Note: the PDK is modified. The flow below ran on ASAP7 with modified .lib files, in which the cells' delays, pin capacitances and power were randomly rescaled. The results are therefore not those of the original ASAP7. The other PDK files (.lef, .gds, wire RC) are unchanged.

### config.mk
export PLATFORM = asap7
export DESIGN_NAME = debounce_array
export DESIGN_NICKNAME = d
export VERILOG_FILES = /design/src/rtl/debounce_array.sv
export SDC_FILE = /design/constraint.sdc
export NUM_CORES = 1
export LEC_CHECK = 0
export BUFFER_PORTS_ARGS = -buffer_cell BUFx2_ASAP7_75t_R
export CAP_MARGIN = 30
export CORE_MARGIN = 1
export CORE_UTILIZATION = 65
export CORNER = WC
export CTS_BUF_LIST = BUFx16f_ASAP7_75t_R
export CTS_CLUSTER_DIAMETER = 10
export DETAILED_ROUTE_END_ITERATION = 8
export PLACE_DENSITY = 0.92
export SLEW_MARGIN = 0
export SYNTH_ARGS = -nofsm -noshare
export SYNTH_HDL_FRONTEND = slang
export SYNTH_SLANG_ARGS = --single-unit
export WC_NLDM_LIB_FILES = /design/modified/asap7sc7p5t_AO_RVT_SS_nldm_211120.lib /design/modified/asap7sc7p5t_INVBUF_RVT_SS_nldm_220122.lib /design/modified/asap7sc7p5t_OA_RVT_SS_nldm_211120.lib /design/modified/asap7sc7p5t_SIMPLE_RVT_SS_nldm_211120.lib /design/modified/asap7sc7p5t_SEQ_RVT_SS_nldm_220123.lib
### constraint.sdc
# times in ps, capacitances in fF
create_clock -name clk -period 568 [get_ports clk]
set_input_delay 142 -clock clk [delete_from_list [all_inputs] [get_ports clk]]
set_output_delay 142 -clock clk [all_outputs]
set_load 2 [all_outputs]
### src/rtl/debounce_array.sv
// debounce_array: N-channel debouncer (2-flop sync, stability counter, clean level, rise/fall/any strobes).
// Define DEBOUNCE_HOLD_EN to build the per-channel long-press (held) detector.

module debounce_array #(
    parameter int           N           = 4,
    parameter int           CNT_W       = 15,
    parameter logic [N-1:0] INVERT_MASK = {N{1'b0}},
    parameter int           HOLD_W      = 24
) (
    input  logic         clk,
    input  logic         rst,
    input  logic [N-1:0] bouncy_in,
    output logic [N-1:0] clean_out,
    output logic [N-1:0] rise_pulse,
    output logic [N-1:0] fall_pulse,
    output logic         any_change,
    output logic [N-1:0] held
);

    localparam logic [CNT_W-1:0] CNT_MAX = {CNT_W{1'b1}};

    if (N < 1 || CNT_W < 1 || HOLD_W < 1) begin : g_bad_params
        $error("debounce_array: N, CNT_W and HOLD_W must all be >= 1");
    end

    function automatic logic [CNT_W-1:0] cnt_sat_inc(input logic [CNT_W-1:0] v);
        return (v == CNT_MAX) ? v : v + 1'b1;
    endfunction

    logic [N-1:0]     sync1_q, sync1_d;
    logic [N-1:0]     sync2_q, sync2_d;
    logic [N-1:0]     prev_q, prev_d;
    logic [N-1:0]     clean_q, clean_d;
    logic [N-1:0]     rise_q, rise_d;
    logic [N-1:0]     fall_q, fall_d;
    logic             any_q, any_d;
    logic [CNT_W-1:0] cnt_q [N];
    logic [CNT_W-1:0] cnt_d [N];

    always_comb begin
        sync1_d = bouncy_in ^ INVERT_MASK;
        sync2_d = sync1_q;
        prev_d  = sync2_q;
        clean_d = clean_q;
        for (int i = 0; i < N; i++) begin
            cnt_d[i] = '0;
            if (sync2_q[i] == prev_q[i]) begin
                cnt_d[i] = cnt_sat_inc(cnt_q[i]);
                // Saturated counter keeps re-loading the level; pulses come only from an actual change.
                if (cnt_q[i] == CNT_MAX) begin
                    clean_d[i] = sync2_q[i];
                end
            end
        end
        rise_d = clean_d & ~clean_q;
        fall_d = ~clean_d & clean_q;
        any_d  = |(rise_d | fall_d);
    end

    always_ff @(posedge clk) begin
        if (rst) begin
            sync1_q <= '0;
            sync2_q <= '0;
            prev_q  <= '0;
            clean_q <= '0;
            rise_q  <= '0;
            fall_q  <= '0;
            any_q   <= 1'b0;
            for (int i = 0; i < N; i++) begin
                cnt_q[i] <= '0;
            end
        end else begin
            sync1_q <= sync1_d;
            sync2_q <= sync2_d;
            prev_q  <= prev_d;
            clean_q <= clean_d;
            rise_q  <= rise_d;
            fall_q  <= fall_d;
            any_q   <= any_d;
            for (int i = 0; i < N; i++) begin
                cnt_q[i] <= cnt_d[i];
            end
        end
    end

    assign clean_out  = clean_q;
    assign rise_pulse = rise_q;
    assign fall_pulse = fall_q;
    assign any_change = any_q;

`ifdef DEBOUNCE_HOLD_EN
    localparam logic [HOLD_W-1:0] HOLD_MAX = {HOLD_W{1'b1}};

    function automatic logic [HOLD_W-1:0] hold_sat_inc(input logic [HOLD_W-1:0] v);
        return (v == HOLD_MAX) ? v : v + 1'b1;
    endfunction

    logic [HOLD_W-1:0] hold_q [N];
    logic [HOLD_W-1:0] hold_d [N];
    logic [N-1:0]      held_q, held_d;

    // held sets one edge after the counter saturates and drops on the same edge the level falls.
    always_comb begin
        held_d = '0;
        for (int i = 0; i < N; i++) begin
            hold_d[i] = clean_q[i] ? hold_sat_inc(hold_q[i]) : '0;
            held_d[i] = clean_d[i] & (held_q[i] | (hold_q[i] == HOLD_MAX));
        end
    end

    always_ff @(posedge clk) begin
        if (rst) begin
            held_q <= '0;
            for (int i = 0; i < N; i++) begin
                hold_q[i] <= '0;
            end
        end else begin
            held_q <= held_d;
            for (int i = 0; i < N; i++) begin
                hold_q[i] <= hold_d[i];
            end
        end
    end

    assign held = held_q;
`else
    assign held = {N{1'b0}};
`endif

endmodule
### asap7_excerpts/config.mk
# Some lines of asap7/config.mk
# A value set with ?= is a default, which the design's own settings replace.
export DONT_USE_CELLS          = *x1p*_ASAP7* *xp*_ASAP7*
export DONT_USE_CELLS          += SDF* ICG*
export IO_PLACER_H             ?= M4
export IO_PLACER_V             ?= M5
export MIN_ROUTING_LAYER       ?= M2
export MIN_CLK_ROUTING_LAYER   ?= M4
export MAX_ROUTING_LAYER       ?= M7
### asap7_excerpts/tech.lef
# Some lines of asap7/lef/asap7_tech_1x_201209.lef
LAYER M2
  TYPE ROUTING ;
  DIRECTION HORIZONTAL ;
  WIDTH 0.018 ;
  PITCH 0.045 0.036 ;
END M2
LAYER M3
  TYPE ROUTING ;
  DIRECTION VERTICAL ;
  PITCH 0.036 ;
  WIDTH 0.018 ;
END M3
LAYER M4
  TYPE ROUTING ;
  DIRECTION HORIZONTAL ;
  PITCH 0.048 ;
  WIDTH 0.024 ;
END M4
LAYER M5
  TYPE ROUTING ;
  DIRECTION VERTICAL ;
  PITCH 0.048 ;
  WIDTH 0.024 ;
END M5
LAYER M6
  TYPE ROUTING ;
  DIRECTION HORIZONTAL ;
  PITCH 0.064 ;
  WIDTH 0.032 ;
END M6
LAYER M7
  TYPE ROUTING ;
  DIRECTION VERTICAL ;
  PITCH 0.064 ;
  WIDTH 0.032 ;
  TYPE ROUTING ;
  DIRECTION VERTICAL ;
END M7
# Some lines of asap7/lef/asap7sc7p5t_28_R_1x_220121a.lef
SITE asap7sc7p5t
  CLASS CORE ;
  SIZE 0.054 BY 0.270 ;
END asap7sc7p5t
### asap7_excerpts/setRC.tcl
# Some lines of asap7/setRC.tcl
# kohm/um and fF/um, for estimates until the routed wires are extracted.
set_layer_rc -layer M2 -resistance 4.62311E-02 -capacitance 1.84542E-01
set_layer_rc -layer M3 -resistance 3.63251E-02 -capacitance 1.53955E-01
set_layer_rc -layer M4 -resistance 2.03083E-02 -capacitance 1.89434E-01
set_layer_rc -layer M5 -resistance 1.93005E-02 -capacitance 1.71593E-01
set_layer_rc -layer M6 -resistance 1.18619E-02 -capacitance 1.76146E-01
set_layer_rc -layer M7 -resistance 1.25311E-02 -capacitance 1.47030E-01
set_wire_rc -signal -resistance 3.23151E-02 -capacitance 1.73323E-01
set_wire_rc -clock -resistance 5.13971E-02 -capacitance 1.44549E-01
### asap7_excerpts/modified/cells.lib
/* modified .lib (not the original values) */
/* Excerpt of the modified library that the flow read. It holds, for a selection of cell families,
   the type with the most instances after synthesis of the first run. Some cells of the worst setup
   path after layout of the first run are included. Delay tables are given for some arcs of that
   path, cut to the rows and columns near its slews and loads. Of an arc's conditions, only those
   that set its delay on the path are kept. The other tables are samples, cut to their first index
   points. Units and nominal conditions, the same in each file, are given once. Everything else is
   left out. */
/* /design/modified/asap7sc7p5t_AO_RVT_SS_nldm_211120.lib (modified) */
library (asap7sc7p5t_AO_RVT_SS_nldm_211120) {
  delay_model : table_lookup;
  capacitive_load_unit (1,ff);
  leakage_power_unit : "1pW";
  time_unit : "1ps";
  voltage_unit : "1V";
  nom_voltage : 0.63;
  lu_table_template (delay_template_7x7_x1) {
    variable_1 : input_net_transition;
    variable_2 : total_output_net_capacitance;
  }
  cell (AO21x1_ASAP7_75t_R) {
    area : 0.08748;
    leakage_power () {
      value : 1100.94;
    }
    pin (Y) {
      direction : output;
      function : "(A1 * A2) + (B)";
    }
    pin (A1) {
      direction : input;
      capacitance : 0.565957;
      rise_capacitance : 0.565957;
      fall_capacitance : 0.557766;
    }
    pin (A2) {
      direction : input;
      capacitance : 0.581077;
      rise_capacitance : 0.580815;
      fall_capacitance : 0.581077;
    }
    pin (B) {
      direction : input;
      capacitance : 0.582055;
      rise_capacitance : 0.577875;
      fall_capacitance : 0.582055;
    }
  }
  cell (AOI21x1_ASAP7_75t_R) {
    area : 0.11664;
    pin (Y) {
      direction : output;
      function : "(!A1 * !B) + (!A2 * !B)";
      timing () {
        related_pin : "B";
        timing_sense : negative_unate;
        timing_type : combinational;
        when : "(A1 * !A2)";
        cell_rise (delay_template_7x7_x1) {
          index_1 ("40, 80");
          index_2 ("0.72, 1.44");
          values ( \
            "25.3327, 31.2678", \
            "32.0341, 39.8569" \
          );
        }
      }
    }
    pin (A1) {
      direction : input;
      capacitance : 1.1324;
      rise_capacitance : 1.12289;
      fall_capacitance : 1.1324;
    }
    pin (A2) {
      direction : input;
      capacitance : 0.973887;
      rise_capacitance : 0.973887;
      fall_capacitance : 0.971413;
    }
    pin (B) {
      direction : input;
      capacitance : 1.17298;
      rise_capacitance : 1.17298;
      fall_capacitance : 1.17066;
    }
  }
}
/* /design/modified/asap7sc7p5t_INVBUF_RVT_SS_nldm_220122.lib (modified) */
library (asap7sc7p5t_INVBUF_RVT_SS_nldm_211120) {
  lu_table_template (delay_template_7x7_x1) {
    variable_1 : input_net_transition;
    variable_2 : total_output_net_capacitance;
  }
  cell (BUFx2_ASAP7_75t_R) {
    area : 0.0729;
    leakage_power () {
      value : 1150.4;
    }
    pin (Y) {
      direction : output;
      function : "A";
      timing () {
        related_pin : "A";
        timing_sense : positive_unate;
        timing_type : combinational;
        cell_fall (delay_template_7x7_x1) {
          index_1 ("5, 10");
          index_2 ("11.52, 23.04");
          values ( \
            "39.93, 60.441", \
            "41.144, 61.654" \
          );
        }
      }
    }
    pin (A) {
      direction : input;
      capacitance : 0.44572;
      rise_capacitance : 0.44572;
      fall_capacitance : 0.44561;
    }
  }
  cell (INVx1_ASAP7_75t_R) {
    area : 0.04374;
    leakage_power () {
      value : 495.011;
    }
    pin (Y) {
      direction : output;
      function : "!A";
      timing () {
        related_pin : "A";
        timing_sense : negative_unate;
        timing_type : combinational;
        cell_rise (delay_template_7x7_x1) {
          index_1 ("40, 80, 160");
          index_2 ("5.76, 11.52, 23.04");
          values ( \
            "38.7428, 64.4121, 115.765", \
            "49.3769, 75.1261, 126.317", \
            "67.3546, 96.4915, 147.864" \
          );
        }
        cell_fall (delay_template_7x7_x1) {
          index_1 ("20, 40, 80, 160");
          index_2 ("1.44, 2.88, 5.76, 11.52");
          values ( \
            "12.0842, 16.9811, 26.7535, 46.2259", \
            "16.4734, 22.3469, 32.1108, 51.5398", \
            "22.5784, 30.8195, 42.9408, 62.5511", \
            "30.7089, 42.0647, 59.2705, 83.8565" \
          );
        }
      }
    }
    pin (A) {
      direction : input;
      capacitance : 0.787122;
      rise_capacitance : 0.787122;
      fall_capacitance : 0.786232;
    }
  }
}
/* /design/modified/asap7sc7p5t_OA_RVT_SS_nldm_211120.lib (modified) */
library (asap7sc7p5t_OA_RVT_SS_nldm_211120) {
  lu_table_template (delay_template_7x7_x1) {
    variable_1 : input_net_transition;
    variable_2 : total_output_net_capacitance;
  }
  power_lut_template (power_template_7x7_x1) {
    variable_1 : input_transition_time;
    variable_2 : total_output_net_capacitance;
  }
  cell (OAI21x1_ASAP7_75t_R) {
    area : 0.11664;
    leakage_power () {
      value : 1661.01;
    }
    pin (Y) {
      direction : output;
      function : "(!A1 * !A2) + (!B)";
      timing () {
        related_pin : "A1";
        timing_sense : negative_unate;
        timing_type : combinational;
        cell_rise (delay_template_7x7_x1) {
          index_1 ("5, 10");
          index_2 ("0.72, 1.44");
          values ( \
            "9.06726, 11.873", \
            "9.91374, 12.7061" \
          );
        }
      }
      internal_power () {
        related_pin : "B";
        when : "(!A1 * A2)";
        rise_power (power_template_7x7_x1) {
          index_1 ("5, 10, 20");
          index_2 ("0.72, 1.44");
          values ( \
            "0.283741, 0.287291", \
            "0.278698, 0.28224", \
            "0.271896, 0.276668" \
          );
        }
      }
    }
    pin (A1) {
      direction : input;
      capacitance : 1.08993;
      rise_capacitance : 1.08993;
      fall_capacitance : 1.07959;
    }
    pin (A2) {
      direction : input;
      capacitance : 0.926829;
      rise_capacitance : 0.926829;
      fall_capacitance : 0.924849;
    }
    pin (B) {
      direction : input;
      capacitance : 1.23761;
      rise_capacitance : 1.23664;
      fall_capacitance : 1.23761;
    }
  }
}
/* /design/modified/asap7sc7p5t_SIMPLE_RVT_SS_nldm_211120.lib (modified) */
library (asap7sc7p5t_SIMPLE_RVT_SS_nldm_211120) {
  lu_table_template (delay_template_7x7_x1) {
    variable_1 : input_net_transition;
    variable_2 : total_output_net_capacitance;
  }
  power_lut_template (power_template_7x7_x1) {
    variable_1 : input_transition_time;
    variable_2 : total_output_net_capacitance;
  }
  cell (AND2x2_ASAP7_75t_R) {
    area : 0.08748;
    pin (Y) {
      direction : output;
      function : "(A * B)";
      timing () {
        related_pin : "A";
        timing_sense : positive_unate;
        timing_type : combinational;
        cell_rise (delay_template_7x7_x1) {
          index_1 ("40, 80, 160");
          index_2 ("5.76, 11.52");
          values ( \
            "54.9568, 74.6964", \
            "63.2368, 83.0082", \
            "74.8574, 94.6968" \
          );
        }
      }
    }
    pin (A) {
      direction : input;
      capacitance : 0.389322;
      rise_capacitance : 0.389322;
      fall_capacitance : 0.380324;
    }
    pin (B) {
      direction : input;
      capacitance : 0.426638;
      rise_capacitance : 0.426203;
      fall_capacitance : 0.426638;
    }
  }
  cell (AND3x1_ASAP7_75t_R) {
    area : 0.08748;
    leakage_power () {
      value : 1628.42;
    }
    pin (Y) {
      direction : output;
      function : "(A * B * C)";
    }
    pin (A) {
      direction : input;
      capacitance : 0.477341;
      rise_capacitance : 0.47593;
      fall_capacitance : 0.477341;
    }
    pin (B) {
      direction : input;
      capacitance : 0.444686;
      rise_capacitance : 0.444686;
      fall_capacitance : 0.436726;
    }
    pin (C) {
      direction : input;
      capacitance : 0.443998;
      rise_capacitance : 0.443998;
      fall_capacitance : 0.434501;
    }
  }
  cell (NAND2x1_ASAP7_75t_R) {
    area : 0.08748;
    leakage_power () {
      value : 877.114;
    }
    pin (Y) {
      direction : output;
      function : "(!A) + (!B)";
      timing () {
        related_pin : "A";
        timing_sense : negative_unate;
        timing_type : combinational;
        cell_rise (delay_template_7x7_x1) {
          index_1 ("5, 10, 20");
          index_2 ("0.72, 1.44, 2.88");
          values ( \
            "15.7, 20.6783, 30.4251", \
            "17.4246, 22.4456, 32.2328", \
            "21.1351, 26.1256, 35.9132" \
          );
        }
      }
    }
    pin (A) {
      direction : input;
      capacitance : 1.20237;
      rise_capacitance : 1.20237;
      fall_capacitance : 1.16015;
    }
    pin (B) {
      direction : input;
      capacitance : 1.20178;
      rise_capacitance : 1.20166;
      fall_capacitance : 1.20178;
    }
  }
  cell (NOR2x1_ASAP7_75t_R) {
    area : 0.08748;
    leakage_power () {
      value : 933.246;
    }
    pin (Y) {
      direction : output;
      function : "(!A * !B)";
      timing () {
        related_pin : "A";
        timing_sense : negative_unate;
        timing_type : combinational;
        cell_rise (delay_template_7x7_x1) {
          index_1 ("5, 10, 20");
          index_2 ("0.72, 1.44");
          values ( \
            "14.7814, 19.7105", \
            "16.5114, 21.4771", \
            "19.5063, 24.5091" \
          );
        }
      }
    }
    pin (A) {
      direction : input;
      capacitance : 1.22227;
      rise_capacitance : 1.18702;
      fall_capacitance : 1.22227;
    }
    pin (B) {
      direction : input;
      capacitance : 1.24235;
      rise_capacitance : 1.24235;
      fall_capacitance : 1.24011;
    }
  }
  cell (OR4x1_ASAP7_75t_R) {
    area : 0.10206;
    leakage_power () {
      value : 640.429;
    }
    pin (Y) {
      direction : output;
      function : "(A) + (B) + (C) + (D)";
      timing () {
        related_pin : "A";
        timing_sense : positive_unate;
        timing_type : combinational;
        cell_rise (delay_template_7x7_x1) {
          index_1 ("5, 10, 20");
          index_2 ("0.72, 1.44");
          values ( \
            "13.9199, 17.4436", \
            "15.2731, 18.7974", \
            "17.8262, 21.3579" \
          );
        }
      }
      internal_power () {
        related_pin : "D";
        rise_power (power_template_7x7_x1) {
          index_1 ("5, 10, 20");
          index_2 ("0.72, 1.44, 2.88");
          values ( \
            "0.0987664, 0.102196, 0.105005", \
            "0.0965493, 0.0999011, 0.102888", \
            "0.0923269, 0.0946438, 0.0980506" \
          );
        }
      }
    }
    pin (A) {
      direction : input;
      capacitance : 0.565068;
      rise_capacitance : 0.565068;
      fall_capacitance : 0.562193;
    }
    pin (B) {
      direction : input;
      capacitance : 0.520078;
      rise_capacitance : 0.513551;
      fall_capacitance : 0.520078;
    }
    pin (C) {
      direction : input;
      capacitance : 0.51597;
      rise_capacitance : 0.507906;
      fall_capacitance : 0.51597;
    }
    pin (D) {
      direction : input;
      capacitance : 0.535445;
      rise_capacitance : 0.525597;
      fall_capacitance : 0.535445;
    }
  }
  cell (TIELOx1_ASAP7_75t_R) {
    area : 0.04374;
    leakage_power () {
      value : 2.10933;
    }
    pin (L) {
      direction : output;
      function : "0";
    }
  }
  cell (XOR2x2_ASAP7_75t_R) {
    area : 0.16038;
    leakage_power () {
      value : 2073.66;
    }
    pin (Y) {
      direction : output;
      function : "(A * !B) + (!A * B)";
      timing () {
        related_pin : "A";
        timing_sense : positive_unate;
        timing_type : combinational;
        when : "!B";
        cell_rise (delay_template_7x7_x1) {
          index_1 ("5, 10");
          index_2 ("1.44, 2.88");
          values ( \
            "32.3966, 38.3846", \
            "33.8251, 39.8003" \
          );
        }
      }
    }
    pin (A) {
      direction : input;
      capacitance : 0.991288;
      rise_capacitance : 0.916703;
      fall_capacitance : 0.991288;
    }
    pin (B) {
      direction : input;
      capacitance : 1.05435;
      rise_capacitance : 1.05435;
      fall_capacitance : 1.04499;
    }
  }
}
/* /design/modified/asap7sc7p5t_SEQ_RVT_SS_nldm_220123.lib (modified) */
library (asap7sc7p5t_SEQ_RVT_SS_nldm_220123) {
  lu_table_template (delay_template_7x7) {
    variable_1 : input_net_transition;
    variable_2 : total_output_net_capacitance;
  }
  power_lut_template (passive_power_template_7x1) {
    variable_1 : input_transition_time;
  }
  cell (DFFHQNx1_ASAP7_75t_R) {
    area : 0.2916;
    leakage_power () {
      value : 3242.69;
    }
    pin (QN) {
      direction : output;
      function : "IQN";
      timing () {
        related_pin : "CLK";
        timing_sense : non_unate;
        timing_type : rising_edge;
        cell_rise (delay_template_7x7) {
          index_1 ("5, 10, 20");
          index_2 ("0.72, 1.44");
          values ( \
            "43.4029, 48.2169", \
            "44.5413, 49.352", \
            "46.8598, 51.6674" \
          );
        }
      }
    }
    pin (CLK) {
      direction : input;
      capacitance : 0.455571;
      rise_capacitance : 0.455498;
      fall_capacitance : 0.455571;
      internal_power () {
        when : "(!D * !QN)";
        fall_power (passive_power_template_7x1) {
          index_1 ("5, 10, 20");
          values ( \
            "0.690492, 0.687274, 0.681006" \
          );
        }
      }
    }
    pin (D) {
      direction : input;
      capacitance : 0.535221;
      rise_capacitance : 0.535221;
      fall_capacitance : 0.52903;
    }
    ff (IQN,IQNN) {
      clocked_on : "CLK";
      next_state : "!D";
    }
  }
}
(results with the modified .lib)
The excerpt's cells in the synthesized netlist of the first run:

Cells by type
* DFFHQNx1: count 85, area of all instances 24.786 sq um
* INVx1: count 34, area of all instances 1.487 sq um
* AND3x1: count 25, area of all instances 2.187 sq um
* OR4x1: count 23, area of all instances 2.347 sq um
* AND2x2: count 22, area of all instances 1.925 sq um
* OAI21x1: count 21, area of all instances 2.449 sq um
* NOR2x1: count 19, area of all instances 1.662 sq um
* BUFx2: count 19, area of all instances 1.385 sq um
* NAND2x1: count 17, area of all instances 1.487 sq um
* XOR2x2: count 11, area of all instances 1.764 sq um
* AO21x1: count 7, area of all instances 0.612 sq um
* AOI21x1: count 6, area of all instances 0.700 sq um
* TIELOx1: count 1, area of all instances 0.044 sq um
* types not in the excerpt (23): count 100, area of all instances 11.343 sq um
* all cells: count 390, area of all instances 54.179 sq um

Slew, load and delay along the final worst setup path of the first run:

Extracted parasitics: loads include the wires, and delays are computed at the effective capacitance, not at the whole load.

* path kind: input to register
* arrival at the input port: 142.0 ps

Arcs
* BUFx2: pins A->Y, edge in and out fall->fall, wire delay to the input 0.0 ps, input transition 0.1 ps, output load 15.51 fF, arc delay 44.5 ps
* INVx1: pins A->Y, edge in and out fall->rise, wire delay to the input 1.9 ps, input transition 66.0 ps, output load 8.07 fF, arc delay 55.5 ps
* AND2x2: pins A->Y, edge in and out rise->rise, wire delay to the input 1.2 ps, input transition 90.1 ps, output load 8.46 fF, arc delay 73.2 ps
* INVx1: pins A->Y, edge in and out rise->fall, wire delay to the input 1.1 ps, input transition 73.6 ps, output load 4.42 fF, arc delay 35.5 ps
* AOI21x1: pins B->Y, edge in and out fall->rise, wire delay to the input 0.4 ps, input transition 43.2 ps, output load 0.72 fF, arc delay 25.9 ps

* data arrival time: 381.3 ps
* required time: 595.4 ps
* slack: 214.1 ps

(results with the modified .lib)
==> results of run 1 <==
[cells by family after synthesis]
| group | after synthesis | share of synthesized area |
|---|---|---|
| buf+inv | 58 | 0.06216 |
| other cells | 1 | 0.0008073 |
| simple gates | 170 | 0.2995 |
| xor+xnor | 20 | 0.06055 |
| compound gates | 56 | 0.1195 |
| flops | 85 | 0.4575 |
[worst max-delay path by stage]
stage / depth (start not counted) / to / start / slack [ps]
finish: 5 / cnt_q[1][14]$_SDFFE_PP0N_ / rst / 214
global route: 5 / cnt_q[1][14]$_SDFFE_PP0N_ / rst / 203
CTS: 5 / cnt_q[1][14]$_SDFFE_PP0N_ / rst / 215
detailed placement: 4 / cnt_q[2][12]$_SDFFE_PP0N_ / rst / 172
global placement: 4 / cnt_q[2][12]$_SDFFE_PP0N_ / rst / 177
floorplan: 6 / cnt_q[3][10]$_SDFFE_PP0N_ / cnt_q[3][1]$_SDFFE_PP0N_ / 245
[worst register-to-register path: stages (launching register included)]
cell and delay (ps):
DFFHQNx1 62, OR3x1 45, OR4x1 74, OR4x1 60, XOR2x2 55, AND2x4 27
[cell type report]
class / count / area (sq um)
Multi-Input combinational cell: 246 / 25.98
Sequential cell: 85 / 24.79
Fill cell: 372 / 21.10
Clock buffer: 12 / 3.849
Tap cell: 66 / 1.925
Inverter: 34 / 1.487
Timing Repair Buffer: 18 / 1.312
Clock inverter: 3 / 0.2187
Tie cell: 4 / 0.1750
[synthesized netlist by cell type, drive strengths merged]
cell    count
NOR2       21
XNOR2       8
AOI221      2
AO32        2
AND3       27
OR4        26
AND5        4
AO21        7
NOR3        4
BUF        24
OR5         2
AO222       1
TIELO       1
OA211      11
INV        34
NAND2      17
OR2        16
AND4        4
DFFHQN     85
XOR2       12
OAI21      21
AOI21       6
OR3        24
OA21        6
AND2       25
[registers in the layout, indices dropped and copies added, names as in the netlist]
signal / flops
rise_pulse: 4
prev_d: 4
cnt_q: 60
any_change: 1
sync1_q: 4
prev_q: 4
fall_pulse: 4
clean_out: 4
[power breakdown]
group / leakage [uW] / total [uW] / internal, uW / switching [uW]
Clock: 0.0540 / 233 / 176 / 56.9
Sequential: 0.225 / 224 / 221 / 3.03
Combinational: 0.368 / 12.0 / 5.72 / 5.93
[through the flow]
stage,std cells,hold slack [ps],setup WS [ps],utilization,total power [uW]
final,468,49.67,214.1,0.7390,469.5
after detailed placement,453,51.91,171.9,0.6887,240.1
after floorplan,393,51.56,245.3,-,240.1
after global placement,453,51.89,177.2,0.6887,239.8
after global routing,468,51.12,203.1,0.7390,474.9
after CTS,468,50.98,215.4,0.7390,469.7
[routing by layer]
| metal | track usage | vias to the layer above | routed length [um] |
|---|---|---|---|
| M1 | - | 1328 | - |
| M2 | 0.1819 | 1788 | 308 |
| M3 | 0.1774 | 140 | 420 |
| M4 | 0.02417 | 21 | 57 |
| M5 | 0.02748 | 0 | 17 |
| M6 | 0 | 0 | 0 |
| M7 | 0 | - | 0 |
[placed cells by master, fill, tap and decap left out, drive strengths merged, types with 4 or more instances in the layout]
master / synthesis / layout
AND4: 4 / 4
OA21: 6 / 6
XNOR2: 8 / 8
AND5: 4 / 4
OA211: 11 / 11
OR2: 16 / 16
TIELO: 1 / 4
AND3: 27 / 27
BUF: 24 / 30
OR3: 24 / 24
XOR2: 12 / 12
AO21: 7 / 7
INV: 34 / 37
OR4: 26 / 26
DFFHQN: 85 / 85
NOR3: 4 / 4
OAI21: 21 / 21
AOI21: 6 / 6
NOR2: 21 / 21
AND2: 25 / 25
NAND2: 17 / 17
==> results.md, run 1 <==
- FF-to-FF Start: cnt_q[1][3]$_SDFFE_PP0N_
- Crit path time final: 353.9 ps
- Total Wirelength: 804 um
- Via count of the routed design: 3277
- Final hold viol count: 0
- Flop-to-flop setup slack: 232 ps
- RePlAce Congestion: 0.5487
- Cell Rows: 33
- Routed Antenna Nets: 0
- Mapped Cells: 390
- Highest clock rate: 2826 MHz
- CP bufs+invs: 3
- Post-CTS setup buffers: 0
- Longest Clk Path Bufs: 2
- Setup Skew: 4.284 ps
- Final Net Count: 404
- CTS H-tree depth: 3
- CP max stage cell: AND2x2
- Leak pwr: 0.6466 uW
- Port bufs: 18
- Reg2reg path depth: 5
- Largest net degree at the start of global routing: 15
- RSZ-0062 raised after global routing: no
- First-pass DRT Iterations: 4
- Root buffer cell: BUFx16f
- Drt wl/cell: 1.718 um
- First-pass GRT wire length: 1374 um
- Yosys warning count: 1
- Pwr Density: 7860 nW/um^2
- IO Pins: 23
- Max transition margin: 0.5148
- CTS clk-pin slew, worst paths: 13 ps
- Via/cell ratio: 7.002
- Critical-path maximum fanout: 14
- Clock latency on the worst-skew pair: 46 ps
- Detailed router's first-iteration violation count: 99
- Reg2reg end: cnt_q[1][10]$_SDFFE_PP0N_
- Status: finished clean
- Crit end category: register
- Layout area overhead: 10.25%
- Fin crit share: 0.6230
- CP top delay family: buffers and inverters
- Vias in the first global route: 3102
- Worst-margin pin slew: 155.3 ps
- Grt total ovfl: 0
- CTS Hold Bufs: 0
- HP Start: sync1_q[0]$_SDFF_PP0_
- Post-synth top area share: 0.4575
- Area contributors post-synth: DFFHQNx1 46%, OAI21x1 4.5%, OR4x1 4.3%
- Setup violators final: 0
- #FFs+latches synth: 85
- Leading area contributor after synthesis: DFFHQNx1
- Post-DP Area: 55.67 sq um
- Mean Syn Cell Area: 0.1389 sq um
- Num CTS Buffers: 9
- CP max stage delay: 73 ps
- Core Box Area: 80.83 sq um
- Chip height: 11.13 um
- Netlist cell types: 36
- Die X: 11.13 um
- Critical path cell sequence: BUFx2 > INVx1 > AND2x2 > INVx1 > AOI21x1
- CTS tree: done
- Critical path type: in -> reg
- Die area: 123.9 sq um
- Diode count: 0
- Share of layout cells above drive strength 1: 0.2886
- Hold WC Path Type: reg -> reg
- Post-synthesis sequential area ratio: 0.4575
- CP arrival: 381 ps
- Slew Viols, Final: 0
- Most frequent CP cell: INVx1
- Synthesized area: 54.18 sq um
- CP startpoint kind: input port
- CTS resizes: 0
- Worst Hold End: prev_d[0]$_SDFF_PP0_
- Post-DP HPWL: 516.7 um
- Max Cap Viol: 0
- CP Data Required Time: 595 ps
- GR Util All Layers: 0.08472
- Clk sinks: 85
- Total Neg Setup Slack: 0 ps
- Hold Path Stages: 1
- Peak VDD IR: 3.660 mV
- Post-route cell area: 59.73 sq um
- Initial Util: 0.6703
- Residual DRC: 0
Note: power is estimated with default switching activity, not from simulation.
==> run 2, diff against run 1 <==
--- a/config.mk
+++ b/config.mk
@@ -5,15 +5,16 @@
 export SDC_FILE = /design/constraint.sdc
 export NUM_CORES = 1
 export LEC_CHECK = 0
+export ABC_AREA = 1
 export BUFFER_PORTS_ARGS = -buffer_cell BUFx2_ASAP7_75t_R
 export CAP_MARGIN = 30
 export CORE_MARGIN = 1
-export CORE_UTILIZATION = 65
+export CORE_UTILIZATION = 61
 export CORNER = WC
 export CTS_BUF_LIST = BUFx16f_ASAP7_75t_R
 export CTS_CLUSTER_DIAMETER = 10
 export DETAILED_ROUTE_END_ITERATION = 8
-export PLACE_DENSITY = 0.92
+export PLACE_DENSITY = 0.87
 export SLEW_MARGIN = 0
 export SYNTH_ARGS = -nofsm -noshare
 export SYNTH_HDL_FRONTEND = slang
==> constraint.sdc (replaced) <==
# times in ps, capacitances in fF
create_clock -name clk -period 370 [get_ports clk]
set_input_delay 92.5 -clock clk [delete_from_list [all_inputs] [get_ports clk]]
set_output_delay 92.5 -clock clk [all_outputs]
set_load 2 [all_outputs]
(results with the modified .lib)
==> results.md, run 2 <==
- Status: finished clean
- Crit end category: register
- Residual DRC: 0
- Post-CTS setup buffers: 0
- Pwr Density: 10190 nW/um^2
- Area contributors post-synth: DFFHQNx1 42%, OR2x2 7.4%, OR3x1 6.3%
- Post-synth top area share: 0.4179
- First-pass GRT wire length: 1442 um
- Mapped Cells: 460
- Grt total ovfl: 0
- RSZ-0062 raised after global routing: no
- Chip height: 11.86 um
- Critical path type: reg -> reg
- Register bank with the most flops: cnt_q
- Routed Antenna Nets: 0
- Initial Util: 0.6209
- Yosys warning count: 1
- Post-route cell area: 64.71 sq um
- #FFs+latches synth: 85
- Final Net Count: 483
- Max Cap Viol: 0
- CP startpoint kind: register
- Dpl ws: 57.43 ps
- Fin crit share: 0.8180
- Max transition margin: 0.7173
- Hold slack final: 51.51 ps
- Share of layout cells above drive strength 1: 0.3651
- Hold WC Path Type: reg -> reg
- Post-DP HPWL: 600.7 um
- Most frequent cells in the layout: 85 x DFFHQNx1, 80 x INVx1, 50 x OR2x2, 43 x OR3x1, 29 x AO21x1
- Number of flip-flops in the largest register: 60
- Slew Viols, Final: 0
- GR Util All Layers: 0.07863
- Most common library cells after synthesis: 85 x DFFHQNx1, 77 x INVx1, 50 x OR2x2
- Worst-margin pin slew: 90.45 ps
- Root buffer cell: BUFx16f
- Synthesized area: 59.31 sq um
- First-pass DRT Iterations: 4
- Highest clock rate: 3304 MHz
- Setup Skew: 3.544 ps
- FFs w/ async S/R, synth: 0
- Final hold viol count: 0
- Flop-to-flop setup slack: 67 ps
- Most common cell in the netlist: DFFHQNx1
- Hold Path Stages: 1
- CTS clk-pin slew, worst paths: 12 ps
- Core Box Area: 95.53 sq um
- Peak VDD IR: 4.089 mV
- Die area: 140.7 sq um
- Drt wl/cell: 1.486 um
- Reg2reg path depth: 7
- Detailed router's first-iteration violation count: 124
- Netlist cell types: 33
- Layout area overhead: 9.096%
- Vias in the first global route: 3473
- Longest Clk Path Bufs: 2
- CTS H-tree depth: 3
- Most common cell after layout, fill and taps aside: DFFHQNx1
- CTS resizes: 0
- Via count of the routed design: 3496
- Via/cell ratio: 6.310
- Total Neg Setup Slack: 0 ps
- Total Wirelength: 823 um
- CP arrival: 334 ps
- Die X: 11.86 um
- CTS Hold Bufs: 0
- Crit path time final: 302.7 ps
- Largest net degree at the start of global routing: 18
- Leading area contributor after synthesis: DFFHQNx1
- Post-DP Area: 61.44 sq um
- Post-synthesis sequential area ratio: 0.4179
- IO Pins: 23
- Mean Syn Cell Area: 0.1289 sq um
- Ys flop type: DFFHQNx1
- Fillcell total: 461
- RePlAce Congestion: 0.5242
- Num CTS Buffers: 9
- CP Data Required Time: 402 ps
- Fin worst setup slack: 67.34 ps
- CTS tree: done
- Setup violators final: 0
- Clock latency on the worst-skew pair: 45 ps
- Cell Rows: 36
- Port bufs: 18
- Leak pwr: 0.6615 uW
- Clk sinks: 85
- Diode count: 0
- Critical-path maximum fanout: 8
==> run 2: changes by cell type after synthesis, sizes merged, moves of 9 or more <==
cell   previous run  this run
OA21              6        24
OR4              26        11
AND2             25        14
OR2              16        50
INV              34        84
AND3             27         4
XNOR2             8        19
OA211            11         1
AO21              7        29
NAND2            17         8
OR3              24        43
==> run 2: path summary, 6_finish.rpt <==
check,from,end
worst max-delay path,cnt_q[0][0]$_SDFFE_PP0N_,fall_pulse[0]$_SDFF_PP0_
worst min-delay path,sync1_q[0]$_SDFF_PP0_,prev_d[0]$_SDFF_PP0_
worst max register to register,cnt_q[0][0]$_SDFFE_PP0N_,fall_pulse[0]$_SDFF_PP0_
worst min register to register,sync1_q[0]$_SDFF_PP0_,prev_d[0]$_SDFF_PP0_
==> run 2: kinds of logic (layout without fill, tap and decap cells) <==
family          Yosys count  after routing  synth area share
simple gates            151            151            0.2335
buf+inv                 104            123           0.09538
compound gates           90             90            0.1740
flops                    85             85            0.4179
xor+xnor                 29             29           0.07842
other cells               1              4         0.0007375
==> run 2: routing by layer <==
metal | part of all wire | wire, um | up-vias | track usage
M3 | 0.51 | 418 | 120 | 0.1636
M5 | 0.028 | 23 | 0 | 0.02741
M4 | 0.057 | 47 | 26 | 0.02413
M7 | 0 | 0 | - | 0
M1 | - | - | 1485 | -
M6 | 0 | 0 | 0 | 0
M2 | 0.41 | 334 | 1865 | 0.1683
==> run 2: layout make-up <==
type / count / area, sq um / area share
Multi-Input combinational cell: 270 / 28.82 / 0.4455
Sequential cell: 85 / 24.79 / 0.3831
Inverter: 84 / 3.805 / 0.05881
Clock buffer: 9 / 2.887 / 0.04461
Tap cell: 72 / 2.100 / 0.03245
Timing Repair Buffer: 23 / 1.750 / 0.02704
Clock inverter: 7 / 0.3791 / 0.005858
Tie cell: 4 / 0.1750 / 0.002704
==> run 2: where the power goes <==
group	total (uW)	internal (uW)	switching [uW]	leakage, uW
logic	25.6	14.1	11.1	0.395
clock network	291	207	84.2	0.0418
registers	343	339	3.44	0.225
total	660	560	98.7	0.662
==> run 2: stage by stage <==
| step | util | total power, uW | std cells |
|---|---|---|---|
| floorplan | - | 372.5 | 463 |
| global placement | 0.6432 | 374.6 | 538 |
| detailed placement | 0.6432 | 375.0 | 538 |
| CTS | 0.6774 | 661.0 | 554 |
| global route | 0.6774 | 669.5 | 554 |
| finish | 0.6774 | 659.6 | 554 |
==> run 2: critical path: stages (launching register included) <==
cell	delay, ps
DFFHQNx1	60
OR2x2	35
OR2x2	33
OR2x2	44
NOR2x2	43
INVx2	24
OR4x1	40
INVx1	10
==> run 3, diff against run 2 <==
==> constraint.sdc (replaced) <==
# times in ps, capacitances in fF
create_clock -name clk -period 280 [get_ports clk]
set_input_delay 70 -clock clk [delete_from_list [all_inputs] [get_ports clk]]
set_output_delay 70 -clock clk [all_outputs]
set_load 2 [all_outputs]
(results with the modified .lib)
==> results.md, run 3 (same netlist as run 2, synthesis figures left out) <==
- Flop pwr share: 0.518
- Drt wl/cell: 1.494 um
- Total Neg Setup Slack: 0 ps
- Detailed router's first-iteration violation count: 62
- Most frequent cells in the layout: 85 x DFFHQNx1, 82 x INVx1, 52 x BUFx3, 49 x OR2x2, 43 x OR3x1
- Critical-path maximum fanout: 8
- Via count of the routed design: 3680
- Grt total ovfl: 0
- Root buffer cell: BUFx16f
- CP arrival: 313 ps
- CTS Hold Bufs: 0
- Setup violators final: 0
- CP Data Required Time: 320 ps
- CP startpoint kind: register
- Wl on M2: 332 um
- Die X: 11.86 um
- Routed Antenna Nets: 0
- Final core utilization: 0.7218
- Internal power consumption: 744.3 uW
- Crit end category: register
- CTS tree: done
- Via/cell ratio: 6.123
- Peak VDD IR: 5.476 mV
- Register bank with the most flops: cnt_q
- Layout area overhead: 16.25%
- RePlAce Congestion: 0.5507
- Clock latency on the worst-skew pair: 46 ps
- Die area: 140.7 sq um
- Clock power frac: 0.432
- Residual DRC: 0
- Switching part of the total: 0.1462
- Flop-to-flop setup slack: 7 ps
- GR Util All Layers: 0.08384
- Port bufs: 18
- First-pass GRT wire length: 1516 um
- DR top layer: M5
- Vias in the first global route: 3664
- Status: finished clean
- Total Wirelength: 898 um
- Longest Clk Path Bufs: 2
- Core Box Area: 95.53 sq um
- CTS H-tree depth: 3
- Final Net Count: 531
- Max Cap Viol: 0
- Setup Skew: 3.720 ps
- Pwr Density: 12660 nW/um^2
- Post-DP HPWL: 661 um
- Worst-margin pin slew: 81.73 ps
- Initial Util: 0.6209
- Fillcell total: 450
- Fin crit share: 0.9766
- CTS clk-pin slew, worst paths: 11 ps
- Post-route cell area: 68.95 sq um
- Clk sinks: 85
- Design Power: 872.6 uW
- Highest clock rate: 3657 MHz
- Combinational Power Share: 0.050
- RSZ-0062 raised after global routing: no
- M4 wire len: 65 um
- First-pass DRT Iterations: 4
- Slew Viols, Final: 0
- Hold WC Path Type: reg -> reg
- Critical path type: reg -> reg
- Hold slack final: 51.44 ps
- Most common cell after layout, fill and taps aside: DFFHQNx1
- Switch Pwr: 127.6 uW
- IO Pins: 23
- Max transition margin: 0.7446
- Num CTS Buffers: 9
- Crit path time final: 273.4 ps
- Number of flip-flops in the largest register: 60
- Share of layout cells above drive strength 1: 0.4178
- Leak pwr: 0.7276 uW
- Wire length on M3: 478 um
- Final hold viol count: 0
- Cell Rows: 36
- Diode count: 0
- Chip height: 11.86 um
- Post-DP Area: 65.61 sq um
- Largest net degree at the start of global routing: 13
[run 3: worst paths after layout]
check / from / cells past startpoint / to
min: sync1_q[2]$_SDFF_PP0_ / 1 / prev_d[2]$_SDFF_PP0_
max: cnt_q[3][3]$_SDFFE_PP0N_ / 7 / cnt_q[3][11]$_SDFFE_PP0N_
max reg2reg: cnt_q[3][3]$_SDFFE_PP0N_ / 7 / cnt_q[3][11]$_SDFFE_PP0N_
min reg2reg: sync1_q[2]$_SDFF_PP0_ / 1 / prev_d[2]$_SDFF_PP0_
[run 3: metrics by stage]
step,std cells,setup WS (ps)
after detailed placement,585,7.728
after CTS,600,6.986
after global placement,585,11.74
after floorplan,463,-9.967
final,601,6.564
after global routing,601,0.03861
[run 3: area by class of cell]
| type | instances | area, sq um | area share |
|---|---|---|---|
| Clock buffer | 9 | 2.887 | 0.04187 |
| Multi-Input combinational cell | 270 | 28.91 | 0.4193 |
| Clock inverter | 6 | 0.2770 | 0.004018 |
| Tap cell | 72 | 2.100 | 0.03045 |
| Inverter | 84 | 3.805 | 0.05519 |
| Tie cell | 4 | 0.1750 | 0.002538 |
| Sequential cell | 85 | 24.79 | 0.3595 |
| Timing Repair Buffer | 71 | 6.007 | 0.08712 |
[run 3: per-layer routing]
layer | track usage | vias to the layer above
M3 | 0.1810 | 127
M1 | - | 1580
M6 | 0 | 0
M5 | 0.02952 | 0
M2 | 0.1704 | 1949
M7 | 0 | -
M4 | 0.02675 | 24
[run 3: timing repair]
action                                  CTS  global route
setup buffers                             0             1
resized for setup                         0             1
endpoints found under the hold margin     0             0
endpoints found under the setup margin    0             2
[run 3: critical path, cell delays in order, from the launching register on]
cell and delay [ps]:
DFFHQNx1 54, OR2x2 32, OR2x2 29, OR2x2 42
OR3x1 48, AND2x4 38, NAND2x2 17, INVx2 8
[run 3: power groups by stage]
stage | Clock [uW] | Combinational [uW] | Sequential, uW
2_1_floorplan | 0 | 30.8 | 461
3_3_place_gp | 0 | 42.9 | 460
3_5_place_dp | 0 | 43.4 | 460
4_1_cts | 378 | 43.6 | 452
5_1_grt | 388 | 45.1 | 451
6_report | 377 | 43.7 | 452
